This design was run with a modified .lib file in place of the original IHP SG13G2 PDK's. Gate delays, capacitances and power were changed (see the excerpt below), so these are not the results of the original IHP SG13G2. The PDK's .lef, .gds and wire RC files are unchanged.

`src/rtl/staged_counter.sv`:
```
// staged_counter: chain of saturating counters that fire one after another.
// Stage 0 counts up to its limit and holds, then stage 1 counts, and so on.
// Once every stage sits at its limit, the next enabled cycle returns the
// whole chain to zero and pulses _o_wrap.
// Optional build macro STAGED_COUNTER_ONESHOT_EN: the chain halts in the
// all-at-limit state until it is cleared or reset, and never wraps.
module staged_counter #(
  parameter int                          NUM_STAGES = 2,
  parameter int                          WIDTH      = 8,
  parameter logic [NUM_STAGES*WIDTH-1:0] LIMITS     = {8'd8, 8'd6}
) (
  input  logic                          _i_clk,
  input  logic                          _i_rst,
  input  logic                          _i_en,
  input  logic                          _i_clear,
  output logic [NUM_STAGES*WIDTH-1:0]   __output,
  output logic                          _o_done,
  output logic                          _o_wrap
);

  // Each limit occupies exactly WIDTH bits of LIMITS, so it always fits a
  // stage; only the chain dimensions themselves need guarding.
  if (NUM_STAGES < 1 || WIDTH < 1) begin : g_bad_params
    $error("staged_counter: NUM_STAGES and WIDTH must both be >= 1");
  end

  logic [WIDTH-1:0]      cnt_q [NUM_STAGES];
  logic [WIDTH-1:0]      cnt_d [NUM_STAGES];
  logic [NUM_STAGES-1:0] at_lim;
  logic [NUM_STAGES-1:0] inc;
  logic                  all_lim;
  logic                  wrap_q;
  logic                  wrap_d;

  // Locate the single active stage: first stage not yet at its limit.
  always_comb begin
    logic prefix;
    // NOTE: every combinational output gets a default before any branch or
    // loop writes it, so no path can leave it unassigned and infer a latch.
    at_lim = '0;
    inc    = '0;
    prefix = 1'b1;
    for (int i = 0; i < NUM_STAGES; i++) begin
      at_lim[i] = (cnt_q[i] == LIMITS[(NUM_STAGES-1-i)*WIDTH +: WIDTH]);
      inc[i]    = prefix & ~at_lim[i];
      prefix    = prefix & at_lim[i];
    end
    all_lim = prefix;
  end

  // Next-state: advance the active stage, or wrap from the all-at-limit state.
  always_comb begin
    wrap_d = 1'b0;
    for (int i = 0; i < NUM_STAGES; i++) begin
      cnt_d[i] = cnt_q[i];
    end
`ifdef STAGED_COUNTER_ONESHOT_EN
    // Halted at the top: enable is ignored until clear or reset.
    if (_i_en && !all_lim) begin
      for (int i = 0; i < NUM_STAGES; i++) begin
        if (inc[i]) cnt_d[i] = cnt_q[i] + WIDTH'(1);
      end
    end
`else
    if (_i_en && all_lim) begin
      for (int i = 0; i < NUM_STAGES; i++) begin
        cnt_d[i] = '0;
      end
      wrap_d = 1'b1;
    end else if (_i_en) begin
      for (int i = 0; i < NUM_STAGES; i++) begin
        if (inc[i]) cnt_d[i] = cnt_q[i] + WIDTH'(1);
      end
    end
`endif
  end

  // State registers: synchronous reset, then clear, then normal update.
  always_ff @(posedge _i_clk) begin
    // NOTE: sequential state uses non-blocking assignments so every register
    // samples the pre-edge values regardless of statement order.
    if (!_i_rst || _i_clear) begin
      for (int i = 0; i < NUM_STAGES; i++) begin
        cnt_q[i] <= '0;
      end
      wrap_q <= 1'b0;
    end else begin
      for (int i = 0; i < NUM_STAGES; i++) begin
        cnt_q[i] <= cnt_d[i];
      end
      wrap_q <= wrap_d;
    end
  end

  // Pack stage values with stage 0 in the most significant field.
  always_comb begin
    __output = '0;
    for (int i = 0; i < NUM_STAGES; i++) begin
      __output[(NUM_STAGES-1-i)*WIDTH +: WIDTH] = cnt_q[i];
    end
  end

  assign _o_done = all_lim;
  assign _o_wrap = wrap_q;

endmodule

```
`config.mk`:
```
export PLATFORM = ihp-sg13g2
export DESIGN_NAME = staged_counter
export DESIGN_NICKNAME = d
export VERILOG_FILES = /design/src/rtl/staged_counter.sv
export SDC_FILE = /design/constraint.sdc
export NUM_CORES = 1
export LEC_CHECK = 0
export BUFFER_PORTS_ARGS = -buffer_cell sg13g2_buf_2
export CAP_MARGIN = 40
export CORE_AREA = 20 20 83 86
export DETAILED_ROUTE_END_ITERATION = 8
export DIE_AREA = 0 0 103 106
export HOLD_SLACK_MARGIN = 0.03
export LIB_FILES = /design/modified/sg13g2_stdcell_typ_1p20V_25C.lib
export SLEW_MARGIN = 25
export SYNTH_ARGS = -nofsm -noshare
export SYNTH_HDL_FRONTEND = slang
export SYNTH_SLANG_ARGS = --single-unit
```
`constraint.sdc`:
```
create_clock -name _i_clk -period 1.1 [get_ports _i_clk]
set_clock_uncertainty 0.15 [all_clocks]
set_input_delay 0.11 -clock _i_clk [delete_from_list [all_inputs] [get_ports _i_clk]]
set_output_delay 0.11 -clock _i_clk [all_outputs]
set_load 0.05 [all_outputs]
```
`ihp-sg13g2_excerpts/config.mk`:
```
# Some lines of ihp-sg13g2/config.mk
# The design's config.mk overrides what is set with ?=.
export DONT_USE_CELLS += \
sg13g2_lgcp_1 \
sg13g2_sighold \
sg13g2_slgcp_1 \
sg13g2_dfrbp_2
export MIN_ROUTING_LAYER    ?= Metal2
export MAX_ROUTING_LAYER    ?= Metal5
```
`ihp-sg13g2_excerpts/tech.lef`:
```
# Some lines of ihp-sg13g2/lef/sg13g2_tech.lef
LAYER Metal2
  TYPE ROUTING ;
  DIRECTION VERTICAL ;
  PITCH 0.48 ;
  WIDTH 0.20 ;
END Metal2
LAYER Metal3
  TYPE ROUTING ;
  DIRECTION HORIZONTAL ;
  PITCH 0.42 ;
  WIDTH 0.20 ;
END Metal3
LAYER Metal4
  TYPE ROUTING ;
  DIRECTION VERTICAL ;
  PITCH 0.48 ;
  WIDTH 0.20 ;
END Metal4
LAYER Metal5
  TYPE ROUTING ;
  DIRECTION HORIZONTAL ;
  PITCH 0.42 ;
  WIDTH 0.20 ;
END Metal5
# Some lines of ihp-sg13g2/lef/sg13g2_stdcell.lef
SITE CoreSite
  CLASS CORE ;
  SIZE 0.48 BY 3.78 ;
END CoreSite
```
`ihp-sg13g2_excerpts/setRC.tcl`:
```
# Some lines of ihp-sg13g2/setRC.tcl
# kohm/um and pF/um, for estimates until the routed wires are extracted.
set_layer_rc -layer Metal2 -resistance 2.53519E-03 -capacitance 1.69121E-04
set_layer_rc -layer Metal3 -resistance 1.54329E-03 -capacitance 1.82832E-04
set_layer_rc -layer Metal4 -resistance 6.31424E-04 -capacitance 1.66454E-04
set_layer_rc -layer Metal5 -resistance 6.84051E-04 -capacitance 8.57431E-05
set_wire_rc -signal -resistance 2.07259E-03 -capacitance 1.73072E-04
set_wire_rc -clock -resistance 2.48603E-03 -capacitance 1.44812E-04
```
`ihp-sg13g2_excerpts/modified/cells.lib`:
```
/* modified .lib: these are not the original PDK's values */
/* An excerpt, not the whole library; the values are the modified ones that the flow read. It holds,
   for a selection of cell families, the type with the most total area after synthesis of the first
   run. It also covers part of the worst setup path after synthesis of the first run. Some of that
   path's arcs have their delay table, with only the index points near the path's slews and loads.
   Of an arc's conditions, only those that set its delay on the path are kept. Further tables are
   examples, with their first few index points only. Everything else is left out. */
/* /design/modified/sg13g2_stdcell_typ_1p20V_25C.lib (modified) */
library (sg13g2_stdcell_typ_1p20V_25C) {
  delay_model : table_lookup;
  capacitive_load_unit (1,pf);
  leakage_power_unit : "1pW";
  time_unit : "1ns";
  voltage_unit : "1V";
  nom_voltage : 1.2;
  power_lut_template (POWER_7x7ds1) {
    variable_1 : input_transition_time;
    variable_2 : total_output_net_capacitance;
  }
  lu_table_template (TIMING_DELAY_7x7ds1) {
    variable_1 : input_net_transition;
    variable_2 : total_output_net_capacitance;
  }
  power_lut_template (passive_POWER_7x1ds1) {
    variable_1 : input_transition_time;
  }
  cell (sg13g2_a21oi_1) {
    area : 9.072;
    cell_leakage_power : 139.662;
    pin (Y) {
      direction : "output";
      function : "!((A1*A2)+B1)";
      max_capacitance : 0.3;
    }
    pin (A1) {
      direction : "input";
      capacitance : 0.0022303;
    }
    pin (A2) {
      direction : "input";
      capacitance : 0.00225662;
    }
    pin (B1) {
      direction : "input";
      capacitance : 0.00212993;
    }
  }
  cell (sg13g2_a21oi_2) {
    area : 14.5152;
    pin (Y) {
      direction : "output";
      function : "!((A1*A2)+B1)";
      max_capacitance : 0.6;
      timing () {
        related_pin : "B1";
        timing_sense : negative_unate;
        timing_type : combinational;
        when : "(A1 * !A2)";
        cell_fall (TIMING_DELAY_7x7ds1) {
          index_1 ("0.0186, 0.0966");
          index_2 ("0.001, 0.0468, 0.078");
          values ( \
            "0.0166337, 0.0613451, 0.0900708", \
            "0.0327538, 0.09959, 0.130823" \
          );
        }
      }
    }
    pin (A1) {
      direction : "input";
      capacitance : 0.00430165;
    }
    pin (A2) {
      direction : "input";
      capacitance : 0.00449941;
    }
    pin (B1) {
      direction : "input";
      capacitance : 0.00417368;
    }
  }
  cell (sg13g2_and4_1) {
    area : 14.5152;
    cell_leakage_power : 209.634;
    pin (X) {
      direction : "output";
      function : "(A*B*C*D)";
      max_capacitance : 0.3;
      timing () {
        related_pin : "A";
        timing_sense : positive_unate;
        timing_type : combinational;
        cell_rise (TIMING_DELAY_7x7ds1) {
          index_1 ("0.0186, 0.0966, 0.174");
          index_2 ("0.001, 0.0234, 0.039");
          values ( \
            "0.060305, 0.104224, 0.128376", \
            "0.0762458, 0.120529, 0.144637", \
            "0.0892653, 0.134034, 0.158303" \
          );
        }
      }
    }
    pin (A) {
      direction : "input";
      capacitance : 0.00177733;
    }
    pin (B) {
      direction : "input";
      capacitance : 0.00187184;
    }
    pin (C) {
      direction : "input";
      capacitance : 0.00186839;
    }
    pin (D) {
      direction : "input";
      capacitance : 0.00187436;
    }
  }
  cell (sg13g2_buf_1) {
    area : 7.2576;
    cell_leakage_power : 111.42;
    pin (X) {
      direction : "output";
      function : "A";
      max_capacitance : 0.3;
    }
    pin (A) {
      direction : "input";
      capacitance : 0.00219549;
    }
  }
  cell (sg13g2_buf_2) {
    area : 9.072;
    pin (X) {
      direction : "output";
      function : "A";
      max_capacitance : 0.6;
      timing () {
        related_pin : "A";
        timing_sense : positive_unate;
        timing_type : combinational;
        cell_rise (TIMING_DELAY_7x7ds1) {
          index_1 ("0.0966, 0.174");
          index_2 ("0.001, 0.0468");
          values ( \
            "0.056105, 0.0988338", \
            "0.0706398, 0.114257" \
          );
        }
      }
    }
    pin (A) {
      direction : "input";
      capacitance : 0.00254068;
    }
  }
  cell (sg13g2_dfrbpq_1) {
    area : 48.9888;
    cell_leakage_power : 750.459;
    pin (Q) {
      direction : "output";
      function : "IQ";
      max_capacitance : 0.3;
      timing () {
        related_pin : "CLK";
        timing_sense : non_unate;
        timing_type : rising_edge;
        cell_rise (TIMING_DELAY_7x7ds1) {
          index_1 ("0.0186, 0.0966, 0.174");
          index_2 ("0.039, 0.0648, 0.108, 0.18");
          values ( \
            "0.24898, 0.316537, 0.428907, 0.616133", \
            "0.284946, 0.352167, 0.464611, 0.651957", \
            "0.308951, 0.376162, 0.488571, 0.675842" \
          );
        }
      }
    }
    pin (CLK) {
      direction : "input";
      capacitance : 0.00207726;
      internal_power () {
        rise_power (passive_POWER_7x1ds1) {
          index_1 ("0.0186, 0.0966, 0.174");
          values ( \
            "0.00850604, 0.00820859, 0.00822891" \
          );
        }
      }
    }
    pin (D) {
      direction : "input";
      capacitance : 0.00106471;
    }
    pin (RESET_B) {
      direction : "input";
      capacitance : 0.00381499;
    }
    ff (IQ,IQN) {
      clear : "RESET_B'";
      clocked_on : "CLK";
      next_state : "D";
    }
  }
  cell (sg13g2_inv_1) {
    area : 5.4432;
    cell_leakage_power : 107.105;
    pin (Y) {
      direction : "output";
      function : "!(A)";
      max_capacitance : 0.3;
      timing () {
        related_pin : "A";
        timing_sense : negative_unate;
        timing_type : combinational;
        cell_rise (TIMING_DELAY_7x7ds1) {
          index_1 ("0.0186, 0.0966, 0.174");
          index_2 ("0.001, 0.0234");
          values ( \
            "0.0127501, 0.0526361", \
            "0.0246967, 0.078975", \
            "0.0306648, 0.0998386" \
          );
        }
      }
    }
    pin (A) {
      direction : "input";
      capacitance : 0.0025807;
    }
  }
  cell (sg13g2_nand4_1) {
    area : 10.8864;
    cell_leakage_power : 147.431;
    pin (Y) {
      direction : "output";
      function : "!(A*B*C*D)";
      max_capacitance : 0.3;
      timing () {
        related_pin : "C";
        timing_sense : negative_unate;
        timing_type : combinational;
        cell_fall (TIMING_DELAY_7x7ds1) {
          index_1 ("0.0186, 0.0966, 0.174");
          index_2 ("0.001, 0.0234");
          values ( \
            "0.0514733, 0.167124", \
            "0.068146, 0.186616", \
            "0.079796, 0.203561" \
          );
        }
      }
    }
    pin (A) {
      direction : "input";
      capacitance : 0.00215327;
    }
    pin (B) {
      direction : "input";
      capacitance : 0.00225775;
    }
    pin (C) {
      direction : "input";
      capacitance : 0.0022718;
    }
    pin (D) {
      direction : "input";
      capacitance : 0.00224951;
    }
  }
  cell (sg13g2_nor2_1) {
    area : 7.2576;
    cell_leakage_power : 104.484;
    pin (Y) {
      direction : "output";
      function : "!(A+B)";
      max_capacitance : 0.3;
    }
    pin (A) {
      direction : "input";
      capacitance : 0.00212848;
    }
    pin (B) {
      direction : "input";
      capacitance : 0.00204334;
    }
  }
  cell (sg13g2_nor2b_1) {
    area : 9.072;
    pin (Y) {
      direction : "output";
      function : "!(A+!B_N)";
      max_capacitance : 0.3;
      timing () {
        related_pin : "B_N";
        timing_sense : positive_unate;
        timing_type : combinational;
        cell_rise (TIMING_DELAY_7x7ds1) {
          index_1 ("0.0966, 0.174, 0.3294");
          index_2 ("0.001, 0.0234");
          values ( \
            "0.0569317, 0.127972", \
            "0.0685741, 0.139712", \
            "0.0851364, 0.156704" \
          );
        }
      }
    }
    pin (A) {
      direction : "input";
      capacitance : 0.00204644;
    }
    pin (B_N) {
      direction : "input";
      capacitance : 0.00158615;
    }
  }
  cell (sg13g2_o21ai_1) {
    area : 9.072;
    cell_leakage_power : 120.308;
    pin (Y) {
      direction : "output";
      function : "!((A1+A2)*B1)";
      max_capacitance : 0.3;
      timing () {
        related_pin : "A1";
        timing_sense : negative_unate;
        timing_type : combinational;
        cell_rise (TIMING_DELAY_7x7ds1) {
          index_1 ("0.0186, 0.0966, 0.174");
          index_2 ("0.001, 0.0234");
          values ( \
            "0.0634994, 0.212446", \
            "0.0905809, 0.24323", \
            "0.10819, 0.269577" \
          );
        }
      }
    }
    pin (A1) {
      direction : "input";
      capacitance : 0.00320297;
    }
    pin (A2) {
      direction : "input";
      capacitance : 0.00317357;
    }
    pin (B1) {
      direction : "input";
      capacitance : 0.00304915;
    }
  }
  cell (sg13g2_or3_1) {
    area : 12.7008;
    cell_leakage_power : 120.704;
    pin (X) {
      direction : "output";
      function : "(A+B+C)";
      max_capacitance : 0.3;
      timing () {
        related_pin : "A";
        timing_sense : positive_unate;
        timing_type : combinational;
        cell_rise (TIMING_DELAY_7x7ds1) {
          index_1 ("0.0186, 0.0966, 0.174");
          index_2 ("0.001, 0.0234");
          values ( \
            "0.0342149, 0.0700644", \
            "0.0558843, 0.0919428", \
            "0.0706167, 0.107254" \
          );
        }
      }
      internal_power () {
        related_pin : "C";
        rise_power (POWER_7x7ds1) {
          index_1 ("0.0186, 0.0966, 0.174");
          index_2 ("0.001, 0.0234");
          values ( \
            "0.00617274, 0.0066667", \
            "0.00586987, 0.00623796", \
            "0.00579465, 0.00603795" \
          );
        }
      }
    }
    pin (A) {
      direction : "input";
      capacitance : 0.00267206;
    }
    pin (B) {
      direction : "input";
      capacitance : 0.00260346;
    }
    pin (C) {
      direction : "input";
      capacitance : 0.00247517;
    }
  }
  cell (sg13g2_tiehi) {
    area : 7.2576;
    cell_leakage_power : 57.4854;
    pin (L_HI) {
      direction : "output";
      function : "1";
    }
  }
  cell (sg13g2_xor2_1) {
    area : 14.5152;
    cell_leakage_power : 286.466;
    pin (X) {
      direction : "output";
      function : "(A^B)";
      max_capacitance : 0.3;
      timing () {
        related_pin : "A";
        timing_sense : non_unate;
        timing_type : combinational;
        cell_rise (TIMING_DELAY_7x7ds1) {
          index_1 ("0.0186, 0.0966, 0.174");
          index_2 ("0.001, 0.0234");
          values ( \
            "0.0434574, 0.141094", \
            "0.0646313, 0.165588", \
            "0.077589, 0.186206" \
          );
        }
      }
      internal_power () {
        related_pin : "B";
        rise_power (POWER_7x7ds1) {
          index_1 ("0.0186, 0.0966, 0.174");
          index_2 ("0.001, 0.0234");
          values ( \
            "0.00578881, 0.00544772", \
            "0.00522111, 0.00517589", \
            "0.00509431, 0.00511157" \
          );
        }
      }
    }
    pin (A) {
      direction : "input";
      capacitance : 0.00430895;
    }
    pin (B) {
      direction : "input";
      capacitance : 0.00385171;
    }
  }
}
```
The following results are with the modified .lib, not the original.
# Word level (Yosys, flattened, before mapping)
# Memory sizes are Yosys's and may differ from the RTL's.
# Index checks and enable logic that the tools add are counted.
[totals] regBits=1 mem_bits_rw=16 inputBits=4 wordCells=24 mem_count=1
[op_classes] add_sub_neg=2 eq_ne=2 mux=10 n_bitwise=5 n_reduce_logical=3
[mem_list] memory="cnt_q" words=2 word_bits=8 read_ports=2 rd_ports_with_merged_regs=0 write_ports=2 line="27" source="logic [WIDTH-1:0] cnt_q [NUM_STAGES];"
[ops] cell="16-bit 2-to-1 mux" n=2
[ops] cell="8-bit 2-to-1 mux" n=4
[ops] cell="8-bit by 1-bit adder with 8-bit output (second input constant)" n=2
[ops] cell="8-bit by 3-bit == test with 1-bit output (second input constant)" n=1
[ops] cell="8-bit by 4-bit == test with 1-bit output (second input constant)" n=1
[ops] cell="1-bit 2-to-1 mux" n=4
[ops] cell="1-bit bitwise AND" n=2
[ops] cell="1-bit bitwise OR" n=2
[ops] cell="1-bit logical AND" n=1
[ops] cell="1-bit logical NOT" n=1
[ops] cell="1-bit logical OR" n=1
[ops] cell="1-bit inverter" n=1

# Longest topological paths before layout
# Gate-level depths: netlist of the first run.
[depth] word_depth=7 mapped_depth=5 depth_no_buf=4

# Least setup slack after synthesis of the first run
# Ideal clock, no wire load.
[synth_timing] kind="register to register" start="mem cnt_q[1][1], in the netlist cnt_q[0][9]" end="mem cnt_q[1][6], in the netlist cnt_q[0][14]" arrival_ps=772 required_time_ps=836 path_slack_ps=64 path_stages_with_launch=6 n_path_buf=1 period_less_slack_ps=1036 cell_sequence="dfrbpq_1 nor2b_1 nand4_1 o21ai_1 buf_2 a21oi_2"
[synth_rtl] element="from (decl)" line="27"

# Cells and area after synthesis of the first run, for the excerpt's cell types
[synth_cells_by_type] cell_type="dfrbpq_1" n=17 area_um2=832.8
[synth_cells_by_type] cell_type="xor2_1" n=6 area_um2=87.1
[synth_cells_by_type] cell_type="or3_1" n=6 area_um2=76.2
[synth_cells_by_type] cell_type="nand4_1" n=6 area_um2=65.3
[synth_cells_by_type] cell_type="o21ai_1" n=7 area_um2=63.5
[synth_cells_by_type] cell_type="nor2_1" n=8 area_um2=58.1
[synth_cells_by_type] cell_type="a21oi_1" n=6 area_um2=54.4
[synth_cells_by_type] cell_type="a21oi_2" n=3 area_um2=43.5
[synth_cells_by_type] cell_type="and4_1" n=2 area_um2=29.0
[synth_cells_by_type] cell_type="inv_1" n=4 area_um2=21.8
[synth_cells_by_type] cell_type="buf_1" n=2 area_um2=14.5
[synth_cells_by_type] cell_type="buf_2" n=1 area_um2=9.1
[synth_cells_by_type] cell_type="nor2b_1" n=1 area_um2=9.1
[synth_cells_by_type] cell_type="tiehi" n=1 area_um2=7.3
[synth_cells_by_type] cell_type="types not in the excerpt (11)" n=26 area_um2=259.4
[synth_cells_by_type] cell_type="total" n=96 area_um2=1631.1

# Cell delays on the worst setup path before layout of the first run
# Ideal clock, no wire load.
[synth_launch] kind="register to register" launch_clock_arrival_ns=0.0000
[synth_path_arcs] cell_type="dfrbpq_1" pins="CLK to Q" edge_in_out="rise to rise" input_transition_ns=0.0000 fanout=8 load_pF=0.0648 arc_delay_ns=0.3080
[synth_path_arcs] cell_type="nor2b_1" pins="B_N to Y" edge_in_out="rise to rise" input_transition_ns=0.2529 fanout=2 load_pF=0.0046 arc_delay_ns=0.0886
[synth_path_arcs] cell_type="nand4_1" pins="C to Y" edge_in_out="rise to fall" input_transition_ns=0.0462 fanout=5 load_pF=0.0118 arc_delay_ns=0.1138
[synth_path_arcs] cell_type="o21ai_1" pins="A1 to Y" edge_in_out="fall to rise" input_transition_ns=0.1261 fanout=4 load_pF=0.0091 arc_delay_ns=0.1539
[synth_path_arcs] cell_type="buf_2" pins="A to X" edge_in_out="rise to rise" input_transition_ns=0.1257 fanout=10 load_pF=0.0276 arc_delay_ns=0.0866
[synth_path_arcs] cell_type="a21oi_2" pins="B1 to Y" edge_in_out="rise to fall" input_transition_ns=0.0416 fanout=1 load_pF=0.0011 arc_delay_ns=0.0215
[synth_capture] arrival_ns=0.7724 required_time_ns=0.8362 path_slack_ns=0.0638

The following results are with the modified .lib, not the original.
==> impl_metrics.env, run 1 <==
export IMPL_min_delay_path_class="in -> reg"
export IMPL_relSlewSlack=0.9431
export IMPL_cts_made_buffers=5
export IMPL_finalSetupTns_ns=0
export IMPL_setup_viol=0
export IMPL_die_x_um=103
export IMPL_rsz0062_at_grt="no"
export IMPL_grt_pass1_wl_um=4752
export IMPL_final_cell_mix="buf_2, dfrbpq_1, tiehi"
export IMPL_power_leakage_uw=0.1201
export IMPL_route_metal3_wl_um=1306
export IMPL_internal_power_uw=743.1
export IMPL_wire_per_inst_um=21.07
export IMPL_crit_type="reg -> reg"
export IMPL_layout_drive_gt1_share=0.2083
export IMPL_antenna_found_initial=0
export IMPL_root_buffer="buf_2"
export IMPL_end_kind="flop"
export IMPL_wirelength_um=3034
export IMPL_hold_viol=0
export IMPL_layout_commonest_cell="buf_2"
export IMPL_metal4WireLength_um=34
export IMPL_via_per_inst=5.465
export IMPL_ios=22
export IMPL_cts_resized=0
export IMPL_critPathMaxFanout=8
export IMPL_fin_nets=147
export IMPL_tap_cells=0
export IMPL_insertion_delay_ns=0.11
export IMPL_wl_metal2_um=1693
export IMPL_antenna_cells=0
export IMPL_grt_overflow=0
export IMPL_post_dp_hpwl_um=2267
export IMPL_fmax_mhz=1013
export IMPL_ys_warn_count=1
export IMPL_path_cells="nor2b_1 > nand4_1 > o21ai_1 > buf_1 > a21oi_1"
export IMPL_netlist_area_um2=1631
export IMPL_fin_crit_sh=0.8971
export IMPL_seq_area_um2=832.8
export IMPL_dpl_worst_slack_ns=0.1310
export IMPL_drv_fanout=0
export IMPL_syn_area_per_cell_um2=16.99
export IMPL_p_per_area_nw_per_um2=434.7
export IMPL_syn2layout_area_growth_pct=25.81
export IMPL_synth_cell_types=25
export IMPL_ant_nets=0
export IMPL_cts_sinks=17
export IMPL_drc=0
export IMPL_vias=787
export IMPL_crit_family="simple AND/OR/NAND/NOR gates"
export IMPL_grt_max_degree=9
export IMPL_yosysSeqAreaShare=0.5106
export IMPL_h_tree_depth=2
export IMPL_required_ns=0.94
export IMPL_run_status="finished, final reports clean"
export IMPL_arrival_ns=0.83
export IMPL_crit_slowest_cell="dfrbpq_1"
export IMPL_p_clk_frac=0.238
export IMPL_timing_hold_ws_ns=0.1255
export IMPL_track_usage=0.04094
export IMPL_tritoncts="built"
export IMPL_cap_violations=0
export IMPL_multi_input_area_um2=745.7
export IMPL_slowest_delay_ns=0.22
export IMPL_cp_num_buf_inv=1
export IMPL_die_h_um=106
export IMPL_drtIter0Drc=32
export IMPL_fill_cells=219
export IMPL_cts_buffer_depth=2
export IMPL_period_minus_slack_ns=0.9868
export IMPL_p_seq_frac=0.727
export IMPL_switchingPower_uw=148.7
export IMPL_grt_pass1_vias=784
export IMPL_synth_seq_cells=17
export IMPL_portBuffers=21
export IMPL_rows=16
export IMPL_die_area_um2=10920
export IMPL_switching_share=0.1667
export IMPL_start_util=0.4322
export IMPL_synthCells=96
export IMPL_peakVddDrop_mv=2.532
export IMPL_drtPass1Iterations=4
export IMPL_drv_slew=0
export IMPL_postLayoutSetupSlackWorst_ns=0.1132
export IMPL_post_cts_setup_buffer_count=0
export IMPL_combPwrFrac=0.035
export IMPL_place_congestion=0.4987
export IMPL_cp_start_kind="flop"
export IMPL_core_um2=3774
export IMPL_clk_pin_slew_ns=0.03
export IMPL_worst_pin_slew_ns=0.1427
power by group through the flow:
stage	registers, uW	clock network, uW	logic [uW]
after floorplan	657	0	13.1
after global placement	654	0	25.5
after detailed placement	654	0	25.8
after CTS	648	220	30.7
after global routing	647	249	35.7
final	648	212	31.6
flip-flops by register name (all words and copies together) (netlist names):
register	count
cnt_q	16
_o_wrap	1
what timing repair did:
action                                  4_1_cts  5_1_grt
hold endpoints to repair                      5        0
endpoints found under the setup margin        0        0
hold buffers                                  3        0
stage by stage:
| step | utilization | std cells | power, uW | area, um^2 |
|---|---|---|---|---|
| after floorplan | - | 112 | 669.9 | 1747 |
| after global placement | 0.5130 | 133 | 679.3 | 1936 |
| after detailed placement | 0.5130 | 133 | 679.7 | 1936 |
| after CTS | 0.5438 | 144 | 899.1 | 2052 |
| after global routing | 0.5438 | 144 | 932.0 | 2052 |
| final | 0.5438 | 144 | 892.0 | 2052 |
final timing paths:
| path | startpoint | endpoint | slack (ns) | cells past startpoint |
|---|---|---|---|---|
| min | _i_clear | cnt_q[0][4] | 0.13 | 6 |
| max reg2reg | cnt_q[0][9] | cnt_q[0][10] | 0.11 | 5 |
| max | cnt_q[0][9] | cnt_q[0][10] | 0.11 | 5 |
| min reg2reg | cnt_q[0][4] | cnt_q[0][4] | 0.13 | 2 |
worst reg2reg max path: stages, from the launching register on:
cell	delay [ns]
dfrbpq_1	0.22
nor2b_1	0.08
nand4_1	0.14
o21ai_1	0.13
buf_1	0.11
a21oi_1	0.04
synth_stat cells:
master / count / share of area
dfrbpq_1: 17 / 0.51
nand2_1: 8 / 0.036
nor2_1: 8 / 0.036
o21ai_1: 7 / 0.039
a21oi_1: 6 / 0.033
nand4_1: 6 / 0.040
or3_1: 6 / 0.047
xor2_1: 6 / 0.053
inv_1: 4 / 0.013
a21oi_2: 3 / 0.027
nand3_1: 3 / 0.017
nor3_1: 3 / 0.017
and4_1: 2 / 0.018
buf_1: 2 / 0.0089
nand2b_1: 2 / 0.011
nand3b_1: 2 / 0.016
or2_1: 2 / 0.011
or4_1: 2 / 0.018
a22oi_1: 1 / 0.0067
and2_1: 1 / 0.0056
buf_2: 1 / 0.0056
nor2b_1: 1 / 0.0056
nor4_2: 1 / 0.013
tiehi: 1 / 0.0044
xnor2_1: 1 / 0.0089
final cells by class:
class	count	area share
flip-flops and latches	17	0.4058
repair buffers	27	0.1273
tie cells	17	0.06012
multi-input cells	71	0.3634
clock buffers	8	0.03271
inverters	4	0.01061
logic make-up (layout without fill, tap and decap cells):
group           after synthesis  after routing  synth area share
buf+inv                       7             39           0.02781
xor+xnor                      7              7           0.06229
flops                        17             17            0.5106
other cells                   1             17          0.004449
compound gates               17             17            0.1057
simple gates                 47             47            0.2892
per-layer routing:
| layer | up-vias | global-route usage | share of wire |
|---|---|---|---|
| Metal1 | 428 | - | - |
| Metal2 | 347 | 0.1094 | 0.56 |
| Metal3 | 12 | 0.06155 | 0.43 |
| Metal4 | 0 | 0 | 0.011 |
| Metal5 | - | 0 | 0 |
Note: power is estimated with default switching activity, not from simulation.
==> run 2, diff against run 1 <==
--- a/config.mk
+++ b/config.mk
@@ -7,11 +7,14 @@
 export LEC_CHECK = 0
 export BUFFER_PORTS_ARGS = -buffer_cell sg13g2_buf_2
 export CAP_MARGIN = 40
-export CORE_AREA = 20 20 83 86
+export CELL_PAD_IN_SITES_DETAIL_PLACEMENT = 0
+export CELL_PAD_IN_SITES_GLOBAL_PLACEMENT = 2
+export CORE_MARGIN = 30
+export CORE_UTILIZATION = 35
 export DETAILED_ROUTE_END_ITERATION = 8
-export DIE_AREA = 0 0 103 106
 export HOLD_SLACK_MARGIN = 0.03
 export LIB_FILES = /design/modified/sg13g2_stdcell_typ_1p20V_25C.lib
+export PLACE_DENSITY_LB_ADDON = 0.1
 export SLEW_MARGIN = 25
 export SYNTH_ARGS = -nofsm -noshare
 export SYNTH_HDL_FRONTEND = slang
The following results are with the modified .lib, not the original.
==> run 2 against run 1 <==
Compared with the run above: register-to-register slack gained 0.02 ns; global-route usage decreased by 1.1 points; fmax increased by 2.2%; sequential cell count stayed put; combinational power grew 2%; non-clock buffer count is 4 higher; via count shrank 2.4%; clock power hardly changed; die area increased by 51%.
==> impl_metrics.env, run 2 (synthesis gave the netlist of run 1 again) <==
export IMPL_run_status="finished, final reports clean"
export IMPL_hold_viol=0
export IMPL_period_minus_slack_ns=0.9658
export IMPL_hold_buffers=3
export IMPL_drv_slew=0
export IMPL_crit_family="simple AND/OR/NAND/NOR gates"
export IMPL_ios=22
export IMPL_arrival_ns=0.81
export IMPL_fmax_mhz=1035
export IMPL_drc=0
export IMPL_rows=17
export IMPL_largest_register="cnt_q"
export IMPL_post_dp_hpwl_um=2732
export IMPL_setup_viol=0
export IMPL_clk_pin_slew_ns=0.03
export IMPL_drtPass1Iterations=2
export IMPL_cp_num_buf_inv=1
export IMPL_h_tree_depth=2
export IMPL_cts_resized=0
export IMPL_peakVddDrop_mv=2.334
export IMPL_grt_pass1_wl_um=5011
export IMPL_die_x_um=128.3
export IMPL_postLayoutCellArea_um2=2081
export IMPL_final_cell_mix="buf_2, dfrbpq_1, tiehi"
export IMPL_largest_reg_flops=16
export IMPL_required_ns=0.94
export IMPL_dpl_worst_slack_ns=0.1502
export IMPL_cap_violations=0
export IMPL_grt_max_degree=9
export IMPL_relSlewSlack=0.9450
export IMPL_track_usage=0.02962
export IMPL_postLayoutSetupSlackWorst_ns=0.1342
export IMPL_crit_slowest_cell="dfrbpq_1"
export IMPL_wire_per_inst_um=23.22
export IMPL_cts_buffer_depth=2
export IMPL_power_leakage_uw=0.1535
export IMPL_path_cells="nor4_2 > nand4_1 > o21ai_1 > buf_1 > a21oi_1"
export IMPL_cts_made_buffers=5
export IMPL_grt_overflow=0
export IMPL_placed_cell_area_um2=1965
export IMPL_tap_cells=0
export IMPL_insertion_delay_ns=0.11
export IMPL_cts_sinks=17
export IMPL_drv_fanout=0
export IMPL_layout_drive_gt1_share=0.2027
export IMPL_tritoncts="built"
export IMPL_fin_nets=151
export IMPL_antenna_found_initial=0
export IMPL_finalSetupTns_ns=0
export IMPL_vias=768
export IMPL_drtIter0Drc=41
export IMPL_via_per_inst=5.189
export IMPL_fin_crit_sh=0.8780
export IMPL_crit_type="reg -> reg"
export IMPL_end_kind="flop"
export IMPL_place_congestion=0.4803
export IMPL_worst_pin_slew_ns=0.1378
export IMPL_root_buffer="buf_2"
export IMPL_critPathMaxFanout=6
export IMPL_rsz0062_at_grt="no"
export IMPL_ant_nets=0
export IMPL_wirelength_um=3436
export IMPL_power_total_uw=890.6
export IMPL_start_util=0.3751
export IMPL_grt_pass1_vias=761
export IMPL_slowest_delay_ns=0.21
export IMPL_layout_commonest_cell="buf_2"
export IMPL_post_cts_setup_buffer_count=0
export IMPL_syn2layout_area_growth_pct=27.59
export IMPL_die_h_um=128.3
export IMPL_die_area_um2=16450
export IMPL_core_um2=4349
export IMPL_portBuffers=21
export IMPL_p_per_area_nw_per_um2=427.9
export IMPL_min_delay_path_class="in -> reg"
export IMPL_cp_start_kind="flop"
export IMPL_antenna_cells=0
-- run 2: where the power goes --
group          total (uW)  switching [uW]  internal, uW
Clock                 210             124          85.9
Sequential            648            1.73           647
Combinational        32.1            21.0          11.1
-- run 2: through the flow --
| stage | util | instances | hold WS (ns) |
|---|---|---|---|
| 6_report | 0.4785 | 148 | 0.1241 |
| 5_1_grt | 0.4785 | 148 | 0.1368 |
| 4_1_cts | 0.4785 | 148 | 0.1202 |
| 3_5_place_dp | 0.4518 | 137 | 0.1010 |
| 3_3_place_gp | 0.4518 | 137 | 0.1065 |
| 2_1_floorplan | - | 112 | 0.04266 |
-- run 2: per-layer routing --
metal,up-vias,part of all wire,GRT usage,wire length [um]
Metal2,325,0.59,0.08028,2027
Metal1,438,-,-,-
Metal5,-,0,0,0
Metal4,0,0.0049,0,17
Metal3,5,0.40,0.04253,1391
-- run 2: final cells by class --
type	instances	area, um^2
fillers	264	2268
flip-flops and latches	17	832.8
multi-input cells	71	745.7
repair buffers	31	290.3
tie cells	17	123.4
clock buffers	8	67.13
inverters	4	21.77
-- run 2: path summary, 6_finish.rpt --
kind | startpoint | endpoint | slack [ns] | cells past startpoint
setup reg to reg | cnt_q[0][13] | cnt_q[0][11] | 0.13 | 5
hold / removal | _i_clear | cnt_q[0][1] | 0.12 | 6
setup / recovery | cnt_q[0][13] | cnt_q[0][11] | 0.13 | 5
hold reg to reg | cnt_q[0][7] | cnt_q[0][7] | 0.13 | 2
-- run 2: tightest hold or removal path, cell delays in order --
cell      delay, ns
buf_2          0.03
nand2b_1       0.04
inv_1          0.02
o21ai_1        0.05
buf_1          0.07
nor2_1         0.02
==> run 3, diff against run 2 <==
--- a/config.mk
+++ b/config.mk
@@ -5,6 +5,7 @@
 export SDC_FILE = /design/constraint.sdc
 export NUM_CORES = 1
 export LEC_CHECK = 0
+export ABC_AREA = 1
 export BUFFER_PORTS_ARGS = -buffer_cell sg13g2_buf_2
 export CAP_MARGIN = 40
 export CELL_PAD_IN_SITES_DETAIL_PLACEMENT = 0
The following results are with the modified .lib, not the original.
==> run 3 against run 2 <==
Compared with the run above: area after synthesis rose by 10%; largest power group unchanged; worst hold slack worse by 0.045 ns; register-to-register slack improved by 0.09 ns; sequential power about the same; first-iteration DRC count fell by 54%; routed wire length shrank 5.5%; via count down 2.1%; synthesized cell count grew 17%; core utilization fell by 2.1 points; highest routed layer unchanged.
==> impl_metrics.env, run 3 <==
export IMPL_cap_violations=0
export IMPL_power_total_uw=961.4
export IMPL_end_kind="flop"
export IMPL_tritoncts="built"
export IMPL_die_h_um=131.6
export IMPL_drtPass1Iterations=4
export IMPL_stdcell_count=160
export IMPL_start_util=0.3716
export IMPL_cts_buffer_depth=2
export IMPL_critPathMaxFanout=4
export IMPL_rrSetupSlack_ns=0.22
export IMPL_required_ns=0.95
export IMPL_ios=22
export IMPL_min_delay_path_class="in -> reg"
export IMPL_fmax_mhz=1114
export IMPL_grt_pass1_wl_um=5198
export IMPL_relSlewSlack=0.9497
export IMPL_worstSetupEndpoint="_o_wrap"
export IMPL_grt_pass1_vias=821
export IMPL_cts_sinks=17
export IMPL_synth_largest_area_cell="dfrbpq_1"
export IMPL_crit_slowest_cell="dlygate4sd3_1"
export IMPL_period_minus_slack_ns=0.8976
export IMPL_antenna_found_initial=0
export IMPL_post_cts_setup_buffer_count=0
export IMPL_hold_viol=0
export IMPL_arrival_ns=0.75
export IMPL_hold_buffers=3
export IMPL_die_area_um2=17330
export IMPL_syn2layout_area_growth_pct=23.23
export IMPL_cp_num_buf_inv=4
export IMPL_final_cell_mix="buf_2, nor3_2, nor2_1"
export IMPL_grt_overflow=0
export IMPL_path_cells="dlygate4sd3_1 > buf_2 > inv_1 > nor3_2 > nand2_2 > nor3_1 > dlygate4sd3_1"
export IMPL_synthCells=112
export IMPL_hp_start="_i_rst"
export IMPL_synth_flop_cell="dfrbpq_1"
export IMPL_antenna_cells=0
export IMPL_drc=0
export IMPL_core_um2=4834
export IMPL_synth_cell_types=18
export IMPL_r2r_start="cnt_q[0][0]"
export IMPL_cp_depth=7
export IMPL_cp_start_kind="input port"
export IMPL_crit_family="buffers and inverters"
export IMPL_place_inst=149
export IMPL_clk_pin_slew_ns=0.02
export IMPL_drtIter0Drc=19
export IMPL_crit_type="in -> reg"
export IMPL_vias=752
export IMPL_portBuffers=21
export IMPL_insertion_delay_ns=0.10
export IMPL_rows=18
export IMPL_post_dp_hpwl_um=2596
export IMPL_largest_register="cnt_q"
export IMPL_route_metal3_wl_um=1425
export IMPL_metal4WireLength_um=31
export IMPL_slowest_delay_ns=0.21
export IMPL_fin_crit_sh=0.8160
export IMPL_tap_cells=0
export IMPL_grt_max_degree=9
export IMPL_ys_warn_count=1
export IMPL_root_buffer="buf_4"
export IMPL_synth_top_area_share=0.4636
export IMPL_drv_fanout=0
export IMPL_syn_area_per_cell_um2=16.04
export IMPL_layout_drive_gt1_share=0.3688
export IMPL_die_x_um=131.6
export IMPL_wl_metal2_um=1789
export IMPL_place_congestion=0.4978
export IMPL_run_status="finished, final reports clean"
export IMPL_timing_hold_ws_ns=0.07900
export IMPL_fin_nets=163
export IMPL_finalSetupTns_ns=0
export IMPL_worstReg2RegEnd="_o_wrap"
export IMPL_cts_resized=0
export IMPL_wire_per_inst_um=20.29
export IMPL_yosysSeqAreaShare=0.4636
export IMPL_synth_commonest_cells="nor3_2, nor2_1, dfrbpq_1, inv_1, nor2_2"
export IMPL_r2r_cells=6
export IMPL_track_usage=0.02769
export IMPL_wirelength_um=3246
export IMPL_setup_viol=0
export IMPL_crit_top_cell="dlygate4sd3_1"
export IMPL_drv_slew=0
export IMPL_p_per_area_nw_per_um2=434.3
export IMPL_rsz0062_at_grt="no"
export IMPL_h_tree_depth=2
export IMPL_netlist_area_um2=1796
export IMPL_ant_nets=0
export IMPL_power_leakage_uw=0.1769
export IMPL_layout_commonest_cell="buf_2"
export IMPL_largest_reg_flops=16
export IMPL_via_per_inst=4.700
export IMPL_fill_cells=313
export IMPL_cts_made_buffers=5
export IMPL_synth_seq_cells=17
export IMPL_startpoint="_i_en"
export IMPL_worst_pin_slew_ns=0.1262
export IMPL_synthTopCellsByArea="dfrbpq_1, nor3_2, nor2_1, inv_1, nor2_2"
export IMPL_synth_most_common_cell="nor3_2"
export IMPL_peakVddDrop_mv=3.822
-- run 3: routing by layer --
layer   track usage  share of wire  up-vias
Metal1            -              -      441
Metal2      0.06991           0.55      303
Metal3      0.04372           0.44        8
Metal4            0         0.0096        0
Metal5            0              0        -
-- run 3: power breakdown --
group          total, uW  switching (uW)  internal [uW]
sequential           650            1.71            648
clock                279             139            140
combinational       32.2            22.0           10.2
-- run 3: worst min-delay path: stages --
cell	delay [ns]
buf_2	0.04
nand3_1	0.03
buf_1	0.10
nor2_2	0.02
-- run 3: layout make-up --
cell class / instances / area [um^2] / area share
flip-flops and latches: 17 / 832.8 / 0.3762
inverters: 18 / 99.79 / 0.04508
multi-input cells: 74 / 809.2 / 0.3656
repair buffers: 26 / 254.0 / 0.1148
clock buffers: 8 / 94.35 / 0.04262
tie cells: 17 / 123.4 / 0.05574
-- run 3: kinds of logic after synthesis --
| family | synth area share |
|---|---|
| other cells | 0.004040 |
| buf+inv | 0.08182 |
| simple gates | 0.4192 |
| compound gates | 0.01515 |
| xor+xnor | 0.01616 |
| flops | 0.4636 |
-- run 3: worst min path at each step --
| stage | slack [ns] | cells past startpoint | to |
|---|---|---|---|
| floorplan | 0.003 | 1 | _o_wrap |
| global placement | 0.04 | 2 | _o_wrap |
| detailed placement | 0.04 | 2 | _o_wrap |
| CTS | 0.08 | 4 | cnt_q[0][0] |
| global route | 0.09 | 4 | cnt_q[0][0] |
| finish | 0.08 | 4 | cnt_q[0][0] |
-- run 3: per-stage QoR --
| step | util | instance area, um^2 | setup slack (ns) |
|---|---|---|---|
| CTS | 0.4580 | 2214 | 0.1997 |
| detailed placement | 0.4283 | 2070 | 0.2814 |
| finish | 0.4580 | 2214 | 0.2024 |
| global placement | 0.4283 | 2070 | 0.2846 |
| global route | 0.4580 | 2214 | 0.1680 |
| floorplan | - | 1912 | 0.2309 |
